<file path="src/rtl/keypad_pkg.sv">
// Shared scan codes, FSM state type and the scan-code decoder for keypad_entry.
package keypad_pkg;

    // Index i holds the make code for digit i.
    localparam logic [9:0][7:0] SC_MAIN = {8'h46, 8'h3E, 8'h3D, 8'h36, 8'h2E,
                                           8'h25, 8'h26, 8'h1E, 8'h16, 8'h45};
    localparam logic [9:0][7:0] SC_KPAD = {8'h7D, 8'h75, 8'h6C, 8'h74, 8'h73,
                                           8'h6B, 8'h7A, 8'h72, 8'h69, 8'h70};
    localparam logic [7:0] SC_ACCEPT = 8'h1C;
    localparam logic [7:0] SC_BKSP   = 8'h14;
    localparam logic [7:0] SC_ESC    = 8'h76;

    typedef enum logic [1:0] {
        ST_IDLE  = 2'd0,
        ST_ENTRY = 2'd1,
        ST_DONE  = 2'd2
    } state_t;

    typedef struct packed {
        logic       is_digit;
        logic       is_accept;
        logic       is_bksp;
        logic       is_esc;
        logic [3:0] digit;
    } key_t;

    function automatic key_t decode_key(input logic [7:0] code);
        key_t k;
        k = '0;
        for (int i = 0; i < 10; i++) begin
            if (code == SC_MAIN[i] || code == SC_KPAD[i]) begin
                k.is_digit = 1'b1;
                k.digit    = 4'(i);
            end
        end
        k.is_accept = (code == SC_ACCEPT);
        k.is_bksp   = (code == SC_BKSP);
        k.is_esc    = (code == SC_ESC);
        return k;
    endfunction

endpackage

</file>
<file path="src/rtl/keypad_key_sync.sv">
// One key channel: 2-flop synchroniser plus edge flop on key_on, 2-flop code
// chain, and a one-deep event latch holding the code captured at the rising edge.
module keypad_key_sync (
    input  logic       sys_clk,
    input  logic       reset,
    input  logic       i_key_on,
    input  logic [7:0] i_key_code,
    input  logic       i_take,
    output logic       o_pending,
    output logic [7:0] o_code
);

    logic [2:0] r_on_sync;
    logic [7:0] r_code_s1;
    logic [7:0] r_code_s2;
    logic       r_pending;
    logic [7:0] r_code;
    logic       w_rise;

    assign w_rise = r_on_sync[1] & ~r_on_sync[2];

    // NOTE: sequential state uses non-blocking assignments so every flop samples
    // the pre-edge value of its neighbour; blocking here would collapse the chain.
    always_ff @(posedge sys_clk or negedge reset) begin
        if (!reset) begin
            r_on_sync <= '0;
            r_code_s1 <= '0;
            r_code_s2 <= '0;
            r_pending <= 1'b0;
            r_code    <= '0;
        end else begin
            r_on_sync <= {r_on_sync[1:0], i_key_on};
            r_code_s1 <= i_key_code;
            r_code_s2 <= r_code_s1;
            // A fresh edge wins over the arbiter draining the latch.
            if (w_rise) begin
                r_pending <= 1'b1;
                r_code    <= r_code_s2;
            end else if (i_take) begin
                r_pending <= 1'b0;
            end
        end
    end

    assign o_pending = r_pending;
    assign o_code    = r_code;

endmodule

</file>
<file path="src/rtl/keypad_entry.sv">
// Two-channel keypad front end to fixed-length BCD entry with valid/ack handshake.
// Optional inactivity timeout in ENTRY is built only when KEYPAD_TIMEOUT_EN is defined.
module keypad_entry
    import keypad_pkg::*;
#(
    parameter int DIGITS         = 4,
    parameter int TIMEOUT_CYCLES = 50_000_000
) (
    input  logic                sys_clk,
    input  logic                reset,
    input  logic                key1_on,
    input  logic [7:0]          key1_code,
    input  logic                key2_on,
    input  logic [7:0]          key2_code,
    input  logic                entry_ack,
    output logic [4*DIGITS-1:0] entry_bcd,
    output logic [3:0]          digit_cnt,
    output logic                entry_valid,
    output logic                entry_cancel,
    output logic                key_err
);

    localparam int BCD_W = 4 * DIGITS;

    logic             w_pend1, w_pend2;
    logic [7:0]       w_code1, w_code2;
    logic             w_take1, w_take2;
    logic             w_event;
    key_t             w_key;
    logic             w_timeout;

    state_t           r_state, w_state_nx;
    logic [BCD_W-1:0] r_bcd, w_bcd_nx;
    logic [3:0]       r_cnt, w_cnt_nx;
    logic             r_cancel, w_cancel_nx;
    logic             r_err, w_err_nx;

    keypad_key_sync u_sync1 (
        .sys_clk    (sys_clk),
        .reset      (reset),
        .i_key_on   (key1_on),
        .i_key_code (key1_code),
        .i_take     (w_take1),
        .o_pending  (w_pend1),
        .o_code     (w_code1)
    );

    keypad_key_sync u_sync2 (
        .sys_clk    (sys_clk),
        .reset      (reset),
        .i_key_on   (key2_on),
        .i_key_code (key2_code),
        .i_take     (w_take2),
        .o_pending  (w_pend2),
        .o_code     (w_code2)
    );

    // Key1 has fixed priority; events in DONE are still drained, just discarded.
    assign w_take1 = w_pend1;
    assign w_take2 = w_pend2 & ~w_pend1;
    assign w_event = w_pend1 | w_pend2;
    assign w_key   = decode_key(w_pend1 ? w_code1 : w_code2);

`ifdef KEYPAD_TIMEOUT_EN
    localparam int TO_W = (TIMEOUT_CYCLES > 1) ? $clog2(TIMEOUT_CYCLES) : 1;
    logic [TO_W-1:0] r_idle_cnt;

    always_ff @(posedge sys_clk or negedge reset) begin
        if (!reset) begin
            r_idle_cnt <= '0;
        end else if (r_state != ST_ENTRY || w_event || w_timeout) begin
            r_idle_cnt <= '0;
        end else begin
            r_idle_cnt <= r_idle_cnt + 1'b1;
        end
    end

    assign w_timeout = (r_state == ST_ENTRY) && !w_event &&
                       (r_idle_cnt == TO_W'(TIMEOUT_CYCLES - 1));
`else
    assign w_timeout = 1'b0;
`endif

    // NOTE: every variable gets a default before the case, so no path leaves one
    // unassigned and no latch is inferred.
    always_comb begin
        w_state_nx  = r_state;
        w_bcd_nx    = r_bcd;
        w_cnt_nx    = r_cnt;
        w_cancel_nx = 1'b0;
        w_err_nx    = 1'b0;
        case (r_state)
            ST_IDLE, ST_ENTRY: begin
                if (w_event) begin
                    if (w_key.is_digit) begin
                        if (r_cnt < 4'(DIGITS)) begin
                            w_bcd_nx   = (r_bcd << 4) | BCD_W'(w_key.digit);
                            w_cnt_nx   = r_cnt + 4'd1;
                            w_state_nx = ST_ENTRY;
                        end else begin
                            w_err_nx = 1'b1;
                        end
                    end else if (w_key.is_bksp) begin
                        if (r_state == ST_ENTRY) begin
                            w_bcd_nx = r_bcd >> 4;
                            w_cnt_nx = r_cnt - 4'd1;
                            if (r_cnt == 4'd1) w_state_nx = ST_IDLE;
                        end else begin
                            w_err_nx = 1'b1;
                        end
                    end else if (w_key.is_accept) begin
                        if (r_state == ST_ENTRY && r_cnt == 4'(DIGITS)) begin
                            w_state_nx = ST_DONE;
                        end else begin
                            w_err_nx = 1'b1;
                        end
                    end else if (w_key.is_esc) begin
                        w_bcd_nx    = '0;
                        w_cnt_nx    = '0;
                        w_cancel_nx = 1'b1;
                        w_state_nx  = ST_IDLE;
                    end
                end else if (w_timeout) begin
                    w_bcd_nx    = '0;
                    w_cnt_nx    = '0;
                    w_cancel_nx = 1'b1;
                    w_state_nx  = ST_IDLE;
                end
            end
            ST_DONE: begin
                if (entry_ack) begin
                    w_bcd_nx   = '0;
                    w_cnt_nx   = '0;
                    w_state_nx = ST_IDLE;
                end
            end
            default: w_state_nx = ST_IDLE;
        endcase
    end

    always_ff @(posedge sys_clk or negedge reset) begin
        if (!reset) begin
            r_state  <= ST_IDLE;
            r_bcd    <= '0;
            r_cnt    <= '0;
            r_cancel <= 1'b0;
            r_err    <= 1'b0;
        end else begin
            r_state  <= w_state_nx;
            r_bcd    <= w_bcd_nx;
            r_cnt    <= w_cnt_nx;
            r_cancel <= w_cancel_nx;
            r_err    <= w_err_nx;
        end
    end

    assign entry_bcd    = r_bcd;
    assign digit_cnt    = r_cnt;
    assign entry_valid  = (r_state == ST_DONE);
    assign entry_cancel = r_cancel;
    assign key_err      = r_err;

endmodule

</file>
<file path="config.mk">
export PLATFORM = asap7
export DESIGN_NAME = keypad_entry
export DESIGN_NICKNAME = d
export VERILOG_FILES = /design/src/rtl/keypad_pkg.sv /design/src/rtl/keypad_key_sync.sv /design/src/rtl/keypad_entry.sv
export SDC_FILE = /design/constraint.sdc
export NUM_CORES = 1
export LEC_CHECK = 0
export BUFFER_PORTS_ARGS = -buffer_cell BUFx2_ASAP7_75t_R
export CAP_MARGIN = 30
export CORE_UTILIZATION = 40
export CORNER = TC
export CTS_BUF_LIST = BUFx4_ASAP7_75t_R
export CTS_CLUSTER_SIZE = 30
export DETAILED_ROUTE_END_ITERATION = 8
export SETUP_SLACK_MARGIN = 50.0
export SLEW_MARGIN = 20
export SYNTH_ARGS = -nofsm -noshare
export SYNTH_HDL_FRONTEND = slang
export SYNTH_SLANG_ARGS = --single-unit
</file>
<file path="constraint.sdc">
# times in ps, capacitances in fF
create_clock -name sys_clk -period 716 [get_ports sys_clk]
set_input_delay 143.2 -clock sys_clk [delete_from_list [all_inputs] [get_ports sys_clk]]
set_output_delay 143.2 -clock sys_clk [all_outputs]
set_load 2 [all_outputs]
</file>
=== Yosys cells after proc, flatten, opt, wreduce, memory -nomap -nowiden ===
Index checks and enable logic that the tools add are counted.

* Bitwise logic cells: 8
* Mux-type cells: 66
* Order comparisons: 1
* Equal/unequal tests: 36
* Add/sub/neg operators: 2
* Reductions and logical operators: 17

{| class="wikitable"
|+ Operator list
! cell !! number
|-
| $mux W16 || 8
|-
| $eq A8 B7 Y1 const B || 13
|-
| $mux W4 || 15
|-
| $eq A8 B6 Y1 const B || 6
|-
| $eq A8 B5 Y1 const B || 4
|-
| $pmux W16 S2 || 1
|-
| $mux W1 || 28
|-
| $mux W2 || 11
|-
| $ne A4 B4 Y1 const B || 4
|-
| $or A16 B4 Y16 || 1
|-
| $reduce_and A7 Y1 || 2
|-
| $logic_or A1 B1 Y1 || 10
|-
| $ne A5 B5 Y1 const B || 2
|-
| $mux W8 || 1
|-
| $pmux W4 S2 || 1
|-
| $add A4 B1 Y4 const B || 1
|-
| $eq A4 B1 Y1 const B || 1
|-
| $eq A4 B3 Y1 const B || 1
|-
| $lt A4 B3 Y1 const B || 1
|-
| $ne A2 B2 Y1 const B || 2
|-
| $pmux W2 S2 || 1
|-
| $reduce_bool A2 Y1 || 2
|-
| $sub A4 B1 Y4 const B || 1
|-
| $and A1 B1 Y1 || 3
|-
| other kinds (8) || 10
|}

* Word-level logic and storage cells: 145
* Output and inout port bits: 23
* Bits of input ports: 21
* Flip-flop bits (word level): 80

=== Depth between registers and ports, before layout ===
Gate-level depths: netlist of run 1.

* Word-level depth: 17
* Gate-level depth with buffers: 12

=== By module ===
Synthesis of run 1 repeated with hierarchy kept, for this count alone.

* Cells, all modules: 391
* Area total of the unflattened synthesis: 58.743 sq um

{| class="wikitable"
|+ Modules (own cells, without submodules)
! module !! seq. area each (sq um) !! times used !! cells each !! area an instance (sq um)
|-
| keypad_entry || 9.098 || 1 || 257 || 31.653
|-
| keypad_key_sync || 10.614 || 2 || 67 || 13.545
|}

=== Worst setup path after synthesis of run 1 ===
No wires, ideal clock.

* Path type: reg2reg
* Start: register u_sync1.r_pending, in the netlist u_sync1.o_pending
* End: register r_cnt[1], in the netlist digit_cnt[1]
* Path buffers: 2
* Arrival time: 392.9 ps
* Data required time: 692.6 ps
* Clock period less this slack: 416.3 ps
* Stages on the path, launching flop included: 12
* Slack: 299.7 ps
* Path through: DFFASRHQNx1 > BUFx6f > NOR2x1 > AO32x1 > AND2x2 > AO32x1 > OR4x1 > OR4x1 > AO21x2 > BUFx6f > OR4x1 > NAND2x1

* Longest elaborated chain between the ends: 16
* Elaborated cells on any way between the ends: 55
* Those cells by class: eq/ne (28); mux (15); bitwise (1); reduce/logical (11)

{| class="wikitable"
|+ Ends and longest elaborated chain
! item !! line !! source
|-
| start: declaration || keypad_key_sync.sv:16 || <nowiki>logic r_pending;</nowiki>
|-
| start signal: assignment || keypad_key_sync.sv:29 || <nowiki>r_pending <= 1'b0;</nowiki>
|-
| start signal: assignment || keypad_key_sync.sv:37 || <nowiki>r_pending <= 1'b1;</nowiki>
|-
| start signal: assignment || keypad_key_sync.sv:40 || <nowiki>r_pending <= 1'b0;</nowiki>
|-
| $mux W8 || keypad_entry.sv:62 || <nowiki>assign w_key = decode_key(w_pend1 ? w_code1 : w_code2);</nowiki>
|-
| $eq A8 B7 Y1 || keypad_pkg.sv:31 || <nowiki>if (code == SC_MAIN[i] || code == SC_KPAD[i]) begin</nowiki>
|-
| $logic_or A1 B1 Y1 || keypad_pkg.sv:31 ||
|-
| $mux W1 (10 in series) || keypad_pkg.sv:31 ||
|-
| $mux W4 || keypad_entry.sv:95 || <nowiki>if (w_key.is_digit) begin</nowiki>
|-
| $mux W4 || keypad_entry.sv:94 || <nowiki>if (w_event) begin</nowiki>
|-
| $pmux W4 S2 || keypad_entry.sv:92 || <nowiki>case (r_state)</nowiki>
|-
| end signal: assignment || keypad_entry.sv:151 || <nowiki>r_cnt <= w_cnt_nx;</nowiki>
|-
| end: declaration || keypad_entry.sv:34 || <nowiki>logic [3:0] r_cnt, w_cnt_nx;</nowiki>
|}

Parallel ways exist; a longest one is shown, timed or not. The select of a mux whose other input is x is not followed.
A chain may end at the register's enable or synchronous reset.

=== Worst setup path after layout of run 1 ===
* Start: register u_sync1.r_pending, in the netlist u_sync1.o_pending
* End: register r_bcd[14], in the netlist entry_bcd[14]

* Longest elaborated chain between the ends: 16
* Elaborated cells on any way between the ends: 55
* Those cells by class: eq/ne (28); mux (15); bitwise (1); reduce/logical (11)

{| class="wikitable"
|+ Ends and longest elaborated chain
! item !! line !! source
|-
| $mux W8 || keypad_entry.sv:62 ||
|-
| $eq A8 B7 Y1 || keypad_pkg.sv:31 ||
|-
| $logic_or A1 B1 Y1 || keypad_pkg.sv:31 ||
|-
| $mux W1 (10 in series) || keypad_pkg.sv:31 ||
|-
| $mux W16 || keypad_entry.sv:95 ||
|-
| $mux W16 || keypad_entry.sv:94 ||
|-
| $pmux W16 S2 || keypad_entry.sv:92 ||
|-
| end signal: assignment || keypad_entry.sv:150 || <nowiki>r_bcd <= w_bcd_nx;</nowiki>
|-
| end: declaration || keypad_entry.sv:33 || <nowiki>logic [BCD_W-1:0] r_bcd, w_bcd_nx;</nowiki>
|}

Parallel ways exist; a longest one is shown, timed or not. The select of a mux whose other input is x is not followed.

==> metrics.md, run 1 <==
| Metric | Value |
|---|---|
| Worst R2R Path Depth | 9 |
| Worst Tran Pin Value | between 150 and 200 ps |
| Post-synth top flop | DFFASRHQNx1 |
| WP buf/inv | 1 |
| Max capacitance violation total | 0 |
| Initial Utilization | around two fifths |
| Lkg Pwr | approximately 46 nW |
| ANT nets after route | 0 |
| Post-CTS resize count | 0 |
| Ys Warns | 1 |
| Slowest CP cell | DFFASRHQNx1 |
| Post-Syn Area | 57.8 sq um |
| Post-Route WL | roughly 1000 um |
| RSZ-0062 raised after global routing | no |
| DIE WIDTH | between 10 and 15 um |
| Final Cell Area | 67.2 sq um |
| Fmax | approximately 1.7 GHz |
| IO Count | 44 |
| Hpwl dp | 747 um |
| Worst-case clock buffer depth | 2 |
| # hold bufs at CTS | 0 |
| Clock slew at reported path FFs | ~27 ps |
| M4 WL | 68 um |
| Crit-path max cell delay | about 120 ps |
| CP Class | reg -> reg |
| Most frequent cells in the layout | DFFASRHQNx1 (80), TIEHIx1 (80), INVx1 (64) |
| Postcts setup bufs | 0 |
| FFs w/ async S/R, synth | 100% |
| Worst Path Max Fanout | 40 |
| Clock Latency Late Sink | approximately 65 ps |
| Hold Path Stages | 1 |
| Site row count | 44 |
| Avg Inst Size Synth | ~0.15 sq um |
| Routed wire per std cell | 1.70 um |
| PortBufs | 43 |
| Gpl congestion | roughly 0.57 |
| # nets final | roughly 530 |
| TNS Setup | 0 ps |
| Via count | about 3900 |
| PD cells | approximately 4400 nW/um^2 |
| Critical Path RT | 761 ps |
| First-pass detailed-route iteration total | 4 |
| Layout area overhead | 16.2% |
| Fin crit share | 80.4% |
| Clk root buf | BUFx4 |
| Via density | approximately 6.5 |
| H-tree levels | 3 |
| DIE AREA | slightly below 200 sq um |
| Crit path time final | 575 ps |
| Die H | 14.0 um |
| Synth unique cells | 30 |
| Critical Path AT | between 600 and 700 ps |
| Number of CTS-inserted buffers | 9 |
| Detailed Route Iter0 Violations | ~130 |
| Diode count | 0 |
| Slew Limit Fails | 0 |
| Post-Synthesis Cells | approximately 390 |
| HP Class | reg -> reg |
| Gr usage total | under 10% |
| Seq/Total Area, Yosys | 52.5% |
| Crit. path cell count | 9 |
| Finished Core Util | a little under half |
| CP delay by family, top | compound AO/OA/AOI/OAI gates |
| DRC viols | 0 |
| Yosys reg bits | 80 |
| Vias in the first global route | 3600 |
| Share of post-route cells with drive strength above 1 | between 20% and 30% |
| Sinks on Clock Net | 80 |
| M3 wire len | around 510 um |
| Status | finished, final reports clean |
| CP Launch Type | flop |
| M2 WL | between 400 and 500 um |
| TritonCTS clock tree | done |
| Slew headroom | ~40% |
| Final setup viols | 0 |
| VDD IR max | 1130 uV |
| Final Skew | about 5.2 ps |
| Congestion Overflow GR | 0 |
| CORE AREA | 142 sq um |
| Ordered cell list for the critical path | INVx2 > AO21x1 > AND4x1 > AO221x1 > OAI21x1 > OR4x1 > AO21x2 > OR3x1 > NAND2x1 |
| Fin. Hold Viols | 0 |
| Placed cell area | approximately 65 sq um |
| Crit. End Element | flop |
| Largest net degree at the start of global routing | 46 |
| First-pass GRT wire length | around 1700 um |
## state kept, by name, indices dropped and copies added, names as in the netlist
| name | count |
|---|---|
| u_sync1.r_code_s1 | 8 |
| u_sync1.o_pending | 1 |
| u_sync2.r_on_sync | 3 |
| u_sync2.o_code | 8 |
| u_sync2.r_code_s1 | 8 |
| entry_cancel | 1 |
| u_sync1.o_code | 8 |
| u_sync1.r_on_sync | 3 |
| u_sync1.r_code_s2 | 8 |
| u_sync2.o_pending | 1 |
| u_sync2.r_code_s2 | 8 |
| digit_cnt | 4 |
| key_err | 1 |
| r_state | 2 |
| entry_bcd | 16 |
## final cells by class
class	count	area, sq um
clock buffer	10	1.02
clock inverter	6	0.729
fill	763	75.2
inverter	65	2.86
multi-input combinational	224	22.9
sequential	80	30.3
tap	88	2.57
tie	80	3.50
timing repair buffer	44	3.22
## where the power goes
part,internal [W],switching (W)
combinational,0.0000332,0.0000448
clock,0.0000294,0.0000480
sequential,0.000127,0.0000156
## worst register-to-register path, stage by stage (launching register included)
cell	delay, ps
DFFASRHQNx1	124
INVx2	55
AO21x1	53
AND4x1	64
AO221x1	46
OAI21x1	14
OR4x1	39
AO21x2	83
OR3x1	66
NAND2x1	12
## layer usage
metal / global-route usage [%] / share of wire [%]
M6: 0 / 0
M7: 0 / 0
M5: 2.48 / 3.5
M3: 13.5 / 50
M4: 2.09 / 6.7
M2: 14.7 / 39
## path summary, 6_finish.rpt
kind / slack, ps / start / endpoint
max: 141 / u_sync1.o_pending / entry_bcd[14]
min: 43 / u_sync2.r_code_s1[7] / u_sync2.r_code_s2[7]
max reg2reg: 141 / u_sync1.o_pending / entry_bcd[14]
min reg2reg: 43 / u_sync2.r_code_s1[7] / u_sync2.r_code_s2[7]
max in group asynchronous: 488 / reset / u_sync2.r_code_s1[1]
min in group asynchronous: 96 / reset / digit_cnt[2]
## metrics by stage
step	total power (W)	instances	hold slack, ps	setup WS [ps]
6_report	0.000298	597	42.6	141
5_1_grt	0.000311	597	43.8	117
4_1_cts	0.000301	597	43.3	145
3_5_place_dp	0.000224	581	47.2	146
3_3_place_gp	0.000224	581	46.7	153
2_1_floorplan	0.000204	467	46.6	300
## synthesized netlist by cell type, drive strengths merged (2+ instances only)
master     number  area (sq um)
OR3            13          1.14
NOR3            2         0.321
OR4             4         0.408
INV            65          2.86
AND4            8         0.816
AOI21          28          3.27
AO32           24          2.80
OA211           6         0.700
NAND3           2         0.321
OAI21          10          1.17
BUF            18          1.62
OA21           23          2.35
NOR2            5         0.437
AND3           28          2.45
NAND2          32          2.80
DFFASRHQN      80          30.3
AO21           12          1.06
AOI22           3         0.437
AND2           19          1.72
AO221           2         0.292
## cell families after synthesis
| family | synth area share [%] |
|---|---|
| flops | 52.5 |
| simple gates | 18.0 |
| other cells | 0.0757 |
| buf+inv | 7.74 |
| compound gates | 21.7 |
Power figures use the tool's default switching activity.
==> run 2, diff against run 1 <==
--- a/config.mk
+++ b/config.mk
@@ -5,6 +5,7 @@
 export SDC_FILE = /design/constraint.sdc
 export NUM_CORES = 1
 export LEC_CHECK = 0
+export ABC_AREA = 1
 export BUFFER_PORTS_ARGS = -buffer_cell BUFx2_ASAP7_75t_R
 export CAP_MARGIN = 30
 export CORE_UTILIZATION = 40
==> constraint.sdc (replaced) <==
# times in ps, capacitances in fF
create_clock -name sys_clk -period 500 [get_ports sys_clk]
set_input_delay 100 -clock sys_clk [delete_from_list [all_inputs] [get_ports sys_clk]]
set_output_delay 100 -clock sys_clk [all_outputs]
set_load 2 [all_outputs]
==> run 2 against run 1 <==
Compared with the run above: register-to-register slack worse by 82 ps; critical endpoint is now entry_bcd[9]; final area is 22% higher; first-iteration DRC count is 57% lower; clock power is 45% higher.
==> metrics.md, run 2 <==
| Metric | Value |
|---|---|
| Status | finished, final reports clean (unchanged) |
| Diode count | 0 (unchanged) |
| Post-Synthesis Cells | 480 (was 388) |
| Worst Path Max Fanout | 8 (was 40) |
| Final worst slack | 58.4 ps (was 141 ps) |
| FFs w/ async S/R, synth | 100% (unchanged) |
| Hpwl dp | 862 um (was 747 um) |
| CP Class | reg -> reg (unchanged) |
| Ordered cell list for the critical path | BUFx10 > BUFx12f > BUFx6f > OAI21x1 > NOR2x1 > NAND2x2 > NOR2x1 > NOR2x1 > NAND2x1 > NOR2x1 > NAND3x1 > NOR2x1 > OAI21x1 > BUFx3 > NAND2x2 > NAND2x1 > NAND2x1 (was INVx2 > AO21x1 > AND4x1 > AO221x1 > OAI21x1 > OR4x1 > AO21x2 > OR3x1 > NAND2x1) |
| Slew Limit Fails | 0 (unchanged) |
| Largest net degree at the start of global routing | 42 (was 46) |
| Critical Path RT | 546 ps (was 761 ps) |
| Post-synth top flop | DFFASRHQNx1 (unchanged) |
| Most frequent cell after synthesis | NAND2x1 (was DFFASRHQNx1) |
| Max FFs per register | 16 (unchanged) |
| TritonCTS clock tree | done (unchanged) |
| Gpl congestion | 0.546 (was 0.571) |
| Largest family of logic cells by synthesized area | simple AND/OR/NAND/NOR gates (was compound AO/OA/AOI/OAI gates) |
| Highest routing layer actually used | M5 (unchanged) |
| Crit path time final | 442 ps (was 575 ps) |
| DIE WIDTH | 14.9 um (was 14.0 um) |
| Slowest CP cell | DFFASRHQNx1 (unchanged) |
| Dpl ws | 4.15 ps (was 146 ps) |
| PortBufs | 43 (unchanged) |
| Share of post-route cells with drive strength above 1 | 24.0% (was 22.0%) |
| DRC viols | 0 (unchanged) |
| Post-Syn Area | 66.1 sq um (was 57.8 sq um) |
| Yosys reg bits | 80 (unchanged) |
| Vias in the first global route | 3906 (was 3600) |
| First-pass detailed-route iteration total | 3 (was 4) |
| Slew headroom | 39.6% (was 40.2%) |
| Fin crit share | 88.3% (was 80.4%) |
| Xor and xnor fraction of the mapped netlist area | 0.728% (was 0%) |
| # hold bufs at CTS | 0 (unchanged) |
| Clk root buf | BUFx4 (unchanged) |
| HP Class | in -> reg (was reg -> reg) |
| Number of CTS-inserted buffers | 9 (unchanged) |
| VDD IR max | 1380 uV (was 1130 uV) |
| Sinks on Clock Net | 80 (unchanged) |
| Compound-gate portion of the synthesized area | 15.4% (was 21.7%) |
| CP most frequent cell | NOR2x1 |
| Max capacitance violation total | 0 (unchanged) |
| PD cells | 5060 nW/um^2 (was 4440 nW/um^2) |
| Via count | 4408 (was 3879) |
| Layout area overhead | 24.0% (was 16.2%) |
| Detailed Route Iter0 Violations | 58 (was 134) |
| CORE AREA | 162 sq um (was 142 sq um) |
| Simple-gate share of the synthesized area | 31.2% (was 18.0%) |
| Worst hold start | key1_code[3] (was u_sync2.r_code_s1[7]) |
| Most area-hungry cell type in the Yosys netlist | DFFASRHQNx1 (unchanged) |
| Avg Inst Size Synth | 0.138 sq um (was 0.149 sq um) |
| H-tree levels | 3 (unchanged) |
| Ys Warns | 1 (unchanged) |
| DIE AREA | 221 sq um (was 197 sq um) |
| Synth top cells by count | NAND2x1 (99), DFFASRHQNx1 (80), NOR2x1 (76) (was DFFASRHQNx1 (80), INVx1 (64), NAND2x1 (32)) |
| Adder-cell share of the synthesized area | 0% (unchanged) |
| Initial Utilization | 40.7% (was 40.6%) |
| Die H | 14.9 um (was 14.0 um) |
| Seq/Total Area, Yosys | 45.9% (was 52.5%) |
| Crit. End Element | flop (unchanged) |
| Fmax | 2.26 GHz (was 1.74 GHz) |
| M3 wire len | 588 um (was 509 um) |
| Commonest non-fill, non-tap cell in the layout | NAND2x1 |
| Worst Tran Pin Value | 193 ps (was 191 ps) |
| Post-Route WL | 1190 um (was 1020 um) |
| RSZ-0062 raised after global routing | yes (was no) |
| Via density | 5.96 (was 6.50) |
| Fin. Hold Viols | 0 (unchanged) |
| Worst-case clock buffer depth | 2 (unchanged) |
| Worst Setup SP | u_sync1.o_pending (unchanged) |
| Site row count | 47 (was 44) |
| IO Count | 44 (unchanged) |
| Crit-path max cell delay | 68 ps (was 124 ps) |
| Final setup viols | 0 (unchanged) |
| ANT nets after route | 0 (unchanged) |
| First-pass GRT wire length | 1870 um (was 1700 um) |
| Clock slew at reported path FFs | 26 ps (was 27 ps) |
| Congestion Overflow GR | 0 (unchanged) |
| Final Skew | 5.63 ps (was 5.22 ps) |
| Critical Path AT | 488 ps (was 621 ps) |
| Gr usage total | 6.63% (was 6.70%) |
| # nets final | 662 (was 525) |
| Synth unique cells | 28 (was 30) |
| M4 WL | 68 um (unchanged) |
| TNS Setup | 0 ps (unchanged) |
| M2 WL | 490 um (was 401 um) |
| Top cell type's share of synthesized area | 45.9% (was 52.5%) |
| Most frequent cells in the layout | NAND2x1 (85), DFFASRHQNx1 (80), TIEHIx1 (80) (was DFFASRHQNx1 (80), TIEHIx1 (80), INVx1 (64)) |
| Area contributors post-synth | DFFASRHQNx1 (46%), NAND2x1 (13%), NOR2x1 (10%) (was DFFASRHQNx1 (52%), AOI21x1 (5.7%), AO32x1 (4.8%)) |
| Routed wire per std cell | 1.60 um (was 1.70 um) |
| CP Launch Type | flop (unchanged) |
| Lkg Pwr | 58.7 nW (was 45.8 nW) |
| Worst r2r src | u_sync1.o_pending (unchanged) |
| Clock Latency Late Sink | 66 ps (was 65 ps) |
-- run 2: changes by cell type in the layout (fill, tap and decap cells not counted), sizes merged, moves of 23 or more --
cell and delta:
AO32 -23, OAI21 +37, NAND2 +72, NOR2 +75, AND3 -25, BUF +37
-- run 2: critical path: cells and delay by family (launching register included) --
kind | cells | cell delay, ps
AO/OA/AOI/OAI | 2 | 48
buffers and inverters | 4 | 94
flip-flops | 1 | 68
AND/OR/NAND/NOR | 11 | 206
-- run 2: repair_timing --
item	CTS	global route
pin swaps	1	35
cloned	1	2
setup endpoints to repair	20	22
setup buffers	5	25
resized for setup	4	35
-- run 2: layer usage --
layer	vias to the layer above	global-route usage [%]
M1	1731	-
M2	2461	15.5
M3	172	12.7
M4	44	1.99
M5	0	2.35
M6	0	0
M7	-	0
-- run 2: path summary, 6_finish.rpt --
kind,cells past startpoint,to,slack [ps]
hold / removal,1,u_sync1.r_code_s1[3],31
hold reg to reg,1,u_sync1.r_code_s2[4],42
setup / recovery,17,entry_bcd[9],58
max in group asynchronous,2,u_sync1.r_code_s1[4],314
min in group asynchronous,1,digit_cnt[2],66
setup reg to reg,17,entry_bcd[9],58
-- run 2: kinds of logic after synthesis --
logic type,count (synthesis)
AND/OR/NAND/NOR,219
AO/OA/AOI/OAI,93
buffers and inverters,84
flip-flops,80
XOR/XNOR,3
other,1
-- run 2: power breakdown --
part,internal [W],switching [W],total (W)
clock,0.0000421,0.0000704,0.000112
sequential,0.000153,0.0000106,0.000164
combinational,0.0000499,0.0000888,0.000139
total,0.000245,0.000170,0.000415
-- run 2: area by class of cell --
cell class / instances / area, sq um
Multi-Input combinational cell: 317 / 33.1
Sequential cell: 80 / 30.3
Tie cell: 80 / 3.50
Inverter: 72 / 3.30
Clock inverter: 6 / 0.729
Tap cell: 94 / 2.74
Timing Repair Buffer: 81 / 7.28
Fill cell: 844 / 80.4
Clock buffer: 10 / 1.02
-- run 2: metrics by stage --
| stage | power (W) | cells | hold slack, ps | utilization, % | instance area, sq um |
|---|---|---|---|---|---|
| after floorplan | 0.000266 | 559 | 46.6 | - | 69.6 |
| after global placement | 0.000285 | 691 | 46.7 | 46.2 | 75.0 |
| after detailed placement | 0.000285 | 691 | 47.0 | 46.2 | 75.0 |
| after CTS | 0.000400 | 713 | 29.2 | 47.7 | 77.4 |
| after global routing | 0.000433 | 740 | 24.7 | 50.5 | 82.0 |
| final | 0.000415 | 740 | 31.2 | 50.5 | 82.0 |
==> run 3, diff against run 2 <==
--- a/config.mk
+++ b/config.mk
@@ -14,6 +14,7 @@
 export CTS_CLUSTER_SIZE = 30
 export DETAILED_ROUTE_END_ITERATION = 8
 export SETUP_SLACK_MARGIN = 50.0
+export SKIP_CTS_REPAIR_TIMING = 1
 export SLEW_MARGIN = 20
 export SYNTH_ARGS = -nofsm -noshare
 export SYNTH_HDL_FRONTEND = slang
==> constraint.sdc (replaced) <==
# times in ps, capacitances in fF
create_clock -name sys_clk -period 500 [get_ports sys_clk]
set_input_delay 50 -clock sys_clk [delete_from_list [all_inputs] [get_ports sys_clk]]
set_output_delay 50 -clock sys_clk [all_outputs]
set_load 0.5 [all_outputs]
==> run 3 against run 2 <==
Compared with the run above: sequential share of layout area decreased by 0.85 points; first-iteration DRC count rose by 38%; clock skew decreased by 0.85 ps; sequential power about the same; core utilization up 1.2 points; worst hold slack lost 21 ps; non-clock buffer count increased by 31; largest power group unchanged.
==> metrics.md, run 3 (synthesis gave the netlist of run 2 again) <==
| Metric | Value |
|---|---|
| Worst-case clock buffer depth | 2 (unchanged) |
| IO Count | 44 (unchanged) |
| Finished Core Util | 51.7% (was 50.5%) |
| CP Launch Type | flop (unchanged) |
| Detailed Route Iter0 Violations | 80 (was 58) |
| Hold_ws | 9.87 ps (was 31.2 ps) |
| Crit path capture | entry_bcd[5] (was entry_bcd[9]) |
| Sw frac | 41.3% (was 40.9%) |
| Critical Path RT | 547 ps (was 546 ps) |
| Critical Path AT | 492 ps (was 488 ps) |
| Hpwl dp | 849 um (was 862 um) |
| Crit path time final | 445 ps (was 442 ps) |
| Worst Tran Pin Value | 204 ps (was 193 ps) |
| Sinks on Clock Net | 80 (unchanged) |
| Clock Latency Late Sink | 66 ps (about the same) |
| R2r endpoint | entry_bcd[5] (was entry_bcd[9]) |
| Largest net degree at the start of global routing | 81 (was 42) |
| Routed wire per std cell | 1.57 um (was 1.60 um) |
| DIE WIDTH | 14.9 um (unchanged) |
| Reg power frac | 39.0% (was 39.5%) |
| Share of post-route cells with drive strength above 1 | 26.1% (was 24.0%) |
| DIE AREA | 221 sq um (unchanged) |
| Gpl congestion | 0.545 (was 0.546) |
| Worst R2R Path Depth | 18 (was 17) |
| Vias in the first global route | 3952 (was 3906) |
| CORE AREA | 162 sq um (unchanged) |
| Initial Utilization | 40.7% (unchanged) |
| Diode count | 0 (unchanged) |
| Worst Setup SP | u_sync1.o_pending (unchanged) |
| Inst Count DP | 691 (unchanged) |
| Crit. End Element | flop (unchanged) |
| Site row count | 47 (unchanged) |
| Die H | 14.9 um (unchanged) |
| Slew headroom | 36.2% (was 39.6%) |
| Final Non-Filler Cells | 772 (was 740) |
| Switching pwr | 0.000174 W (was 0.000170 W) |
| Clock network power share | 27.6% (was 27.1%) |
| PortBufs | 43 (unchanged) |
| HP Class | in -> async (was in -> reg) |
| Post-Route WL | 1210 um (was 1190 um) |
| Commonest non-fill, non-tap cell in the layout | NAND2x1 (unchanged) |
| Lkg Pwr | 59.8 nW (was 58.7 nW) |
| Layout area overhead | 26.9% (was 24.0%) |
| Slew Limit Fails | 0 (unchanged) |
| ANT nets after route | 0 (unchanged) |
| TNS Setup | 0 ps (unchanged) |
| First-pass GRT wire length | 1880 um (was 1870 um) |
| Reg-to-reg slack, setup | 55 ps (was 58 ps) |
| Final setup viols | 0 (unchanged) |
| RSZ-0062 raised after global routing | yes (unchanged) |
| Max capacitance violation total | 0 (unchanged) |
| Number of CTS-inserted buffers | 9 (unchanged) |
| H-tree levels | 3 (unchanged) |
| Clock slew at reported path FFs | 28 ps (was 26 ps) |
| DRC viols | 0 (unchanged) |
| Max FFs per register | 16 (unchanged) |
| Most frequent cells in the layout | NAND2x1 (87), DFFASRHQNx1 (80), TIEHIx1 (80), BUFx2 (80), NOR2x1 (72) (was NAND2x1 (85), DFFASRHQNx1 (80), TIEHIx1 (80)) |
| Clk root buf | BUFx4 (unchanged) |
| Status | finished, final reports clean (unchanged) |
| First-pass detailed-route iteration total | 4 (was 3) |
| Fin. Hold Viols | 0 (unchanged) |
| Worst Path Max Fanout | 14 (was 8) |
| # nets final | 694 (was 662) |
| CP Class | reg -> reg (unchanged) |
| P_int | 0.000247 W (was 0.000245 W) |
| Fmax | 2.25 GHz (was 2.26 GHz) |
| PD cells | 5010 nW/um^2 (was 5060 nW/um^2) |
| Via density | 5.88 (was 5.96) |
| Final Skew | 4.78 ps (was 5.63 ps) |
| VDD IR max | 1470 uV (was 1380 uV) |
| TritonCTS clock tree | done (unchanged) |
| Worst r2r src | u_sync1.o_pending (unchanged) |
| Gr usage total | 6.53% (was 6.63%) |
| Via count | 4542 (was 4408) |
| Fin crit share | 89.0% (was 88.3%) |
| Congestion Overflow GR | 0 (unchanged) |
| Comb power frac | 33.5% (was 33.4%) |
[run 3: cell count changes in the layout (fill, tap and decap cells not counted), moves of 2 or more]
cell	change
BUFx2	+37
BUFx3	-7
INVx1	+2
INVx3	-2
NAND2x1	+2
NOR2x1	+5
NOR2x2	-5
[run 3: power by group through the flow]
stage                     Sequential, W  Combinational [W]  Clock (W)
final                          0.000164           0.000141   0.000116
after global routing           0.000165           0.000148   0.000124
after CTS                      0.000163           0.000116   0.000119
after detailed placement       0.000168           0.000116          0
after global placement         0.000168           0.000115          0
after floorplan                0.000166          0.0000981          0
[run 3: per-layer routing]
| metal | share of wire [%] | track usage (%) | wire length [um] | vias up |
|---|---|---|---|---|
| M6 | 0 | 0 | 0 | 0 |
| M3 | 50 | 12.6 | 605 | 169 |
| M7 | 0 | 0 | 0 | - |
| M2 | 41 | 15.0 | 494 | 2535 |
| M1 | - | - | - | 1797 |
| M4 | 6.4 | 2.15 | 77 | 41 |
| M5 | 2.9 | 2.31 | 35 | 0 |
[run 3: how the worst min path moves through the flow]
stage,endpoint,slack (ps),cells past startpoint
finish,digit_cnt[0],10,3
global route,r_state[1],8,3
CTS,u_sync1.r_code_s1[3],-23,1
detailed placement,u_sync1.r_code_s2[7],47,1
global placement,u_sync1.r_code_s2[4],47,1
floorplan,digit_cnt[0],29,0
[run 3: area by class of cell]
cell class	instances	area [sq um]
clock inverter	7	1.09
inverter	72	3.34
fill	852	78.5
tap	94	2.74
sequential	80	30.3
tie	80	3.50
timing repair buffer	112	9.35
clock buffer	9	0.919
multi-input combinational	318	32.6
[run 3: worst max-delay path: stages (launching register included)]
cell and delay, ps:
DFFASRHQNx1 77, BUFx10 38, INVx5 11, NAND2x1 13
NAND2x2 23, NOR2x2 18, BUFx3 23, NAND2x1 18
NOR2x1 17, NOR2x1 13, NAND2x1 11, NOR2x1 15
NAND3x1 15, NOR2x1 19, OAI21x1 32, BUFx6f 33
INVx8 17, OAI21x1 14, OAI21x1 11
[run 3: stage by stage]
stage	power (W)	worst slack, ps	instance area, sq um
6_report	0.000421	54.8	83.9
5_1_grt	0.000437	39.1	83.9
4_1_cts	0.000399	8.20	77.0
3_5_place_dp	0.000284	8.76	75.0
3_3_place_gp	0.000283	18.5	75.0
2_1_floorplan	0.000264	50.3	69.6
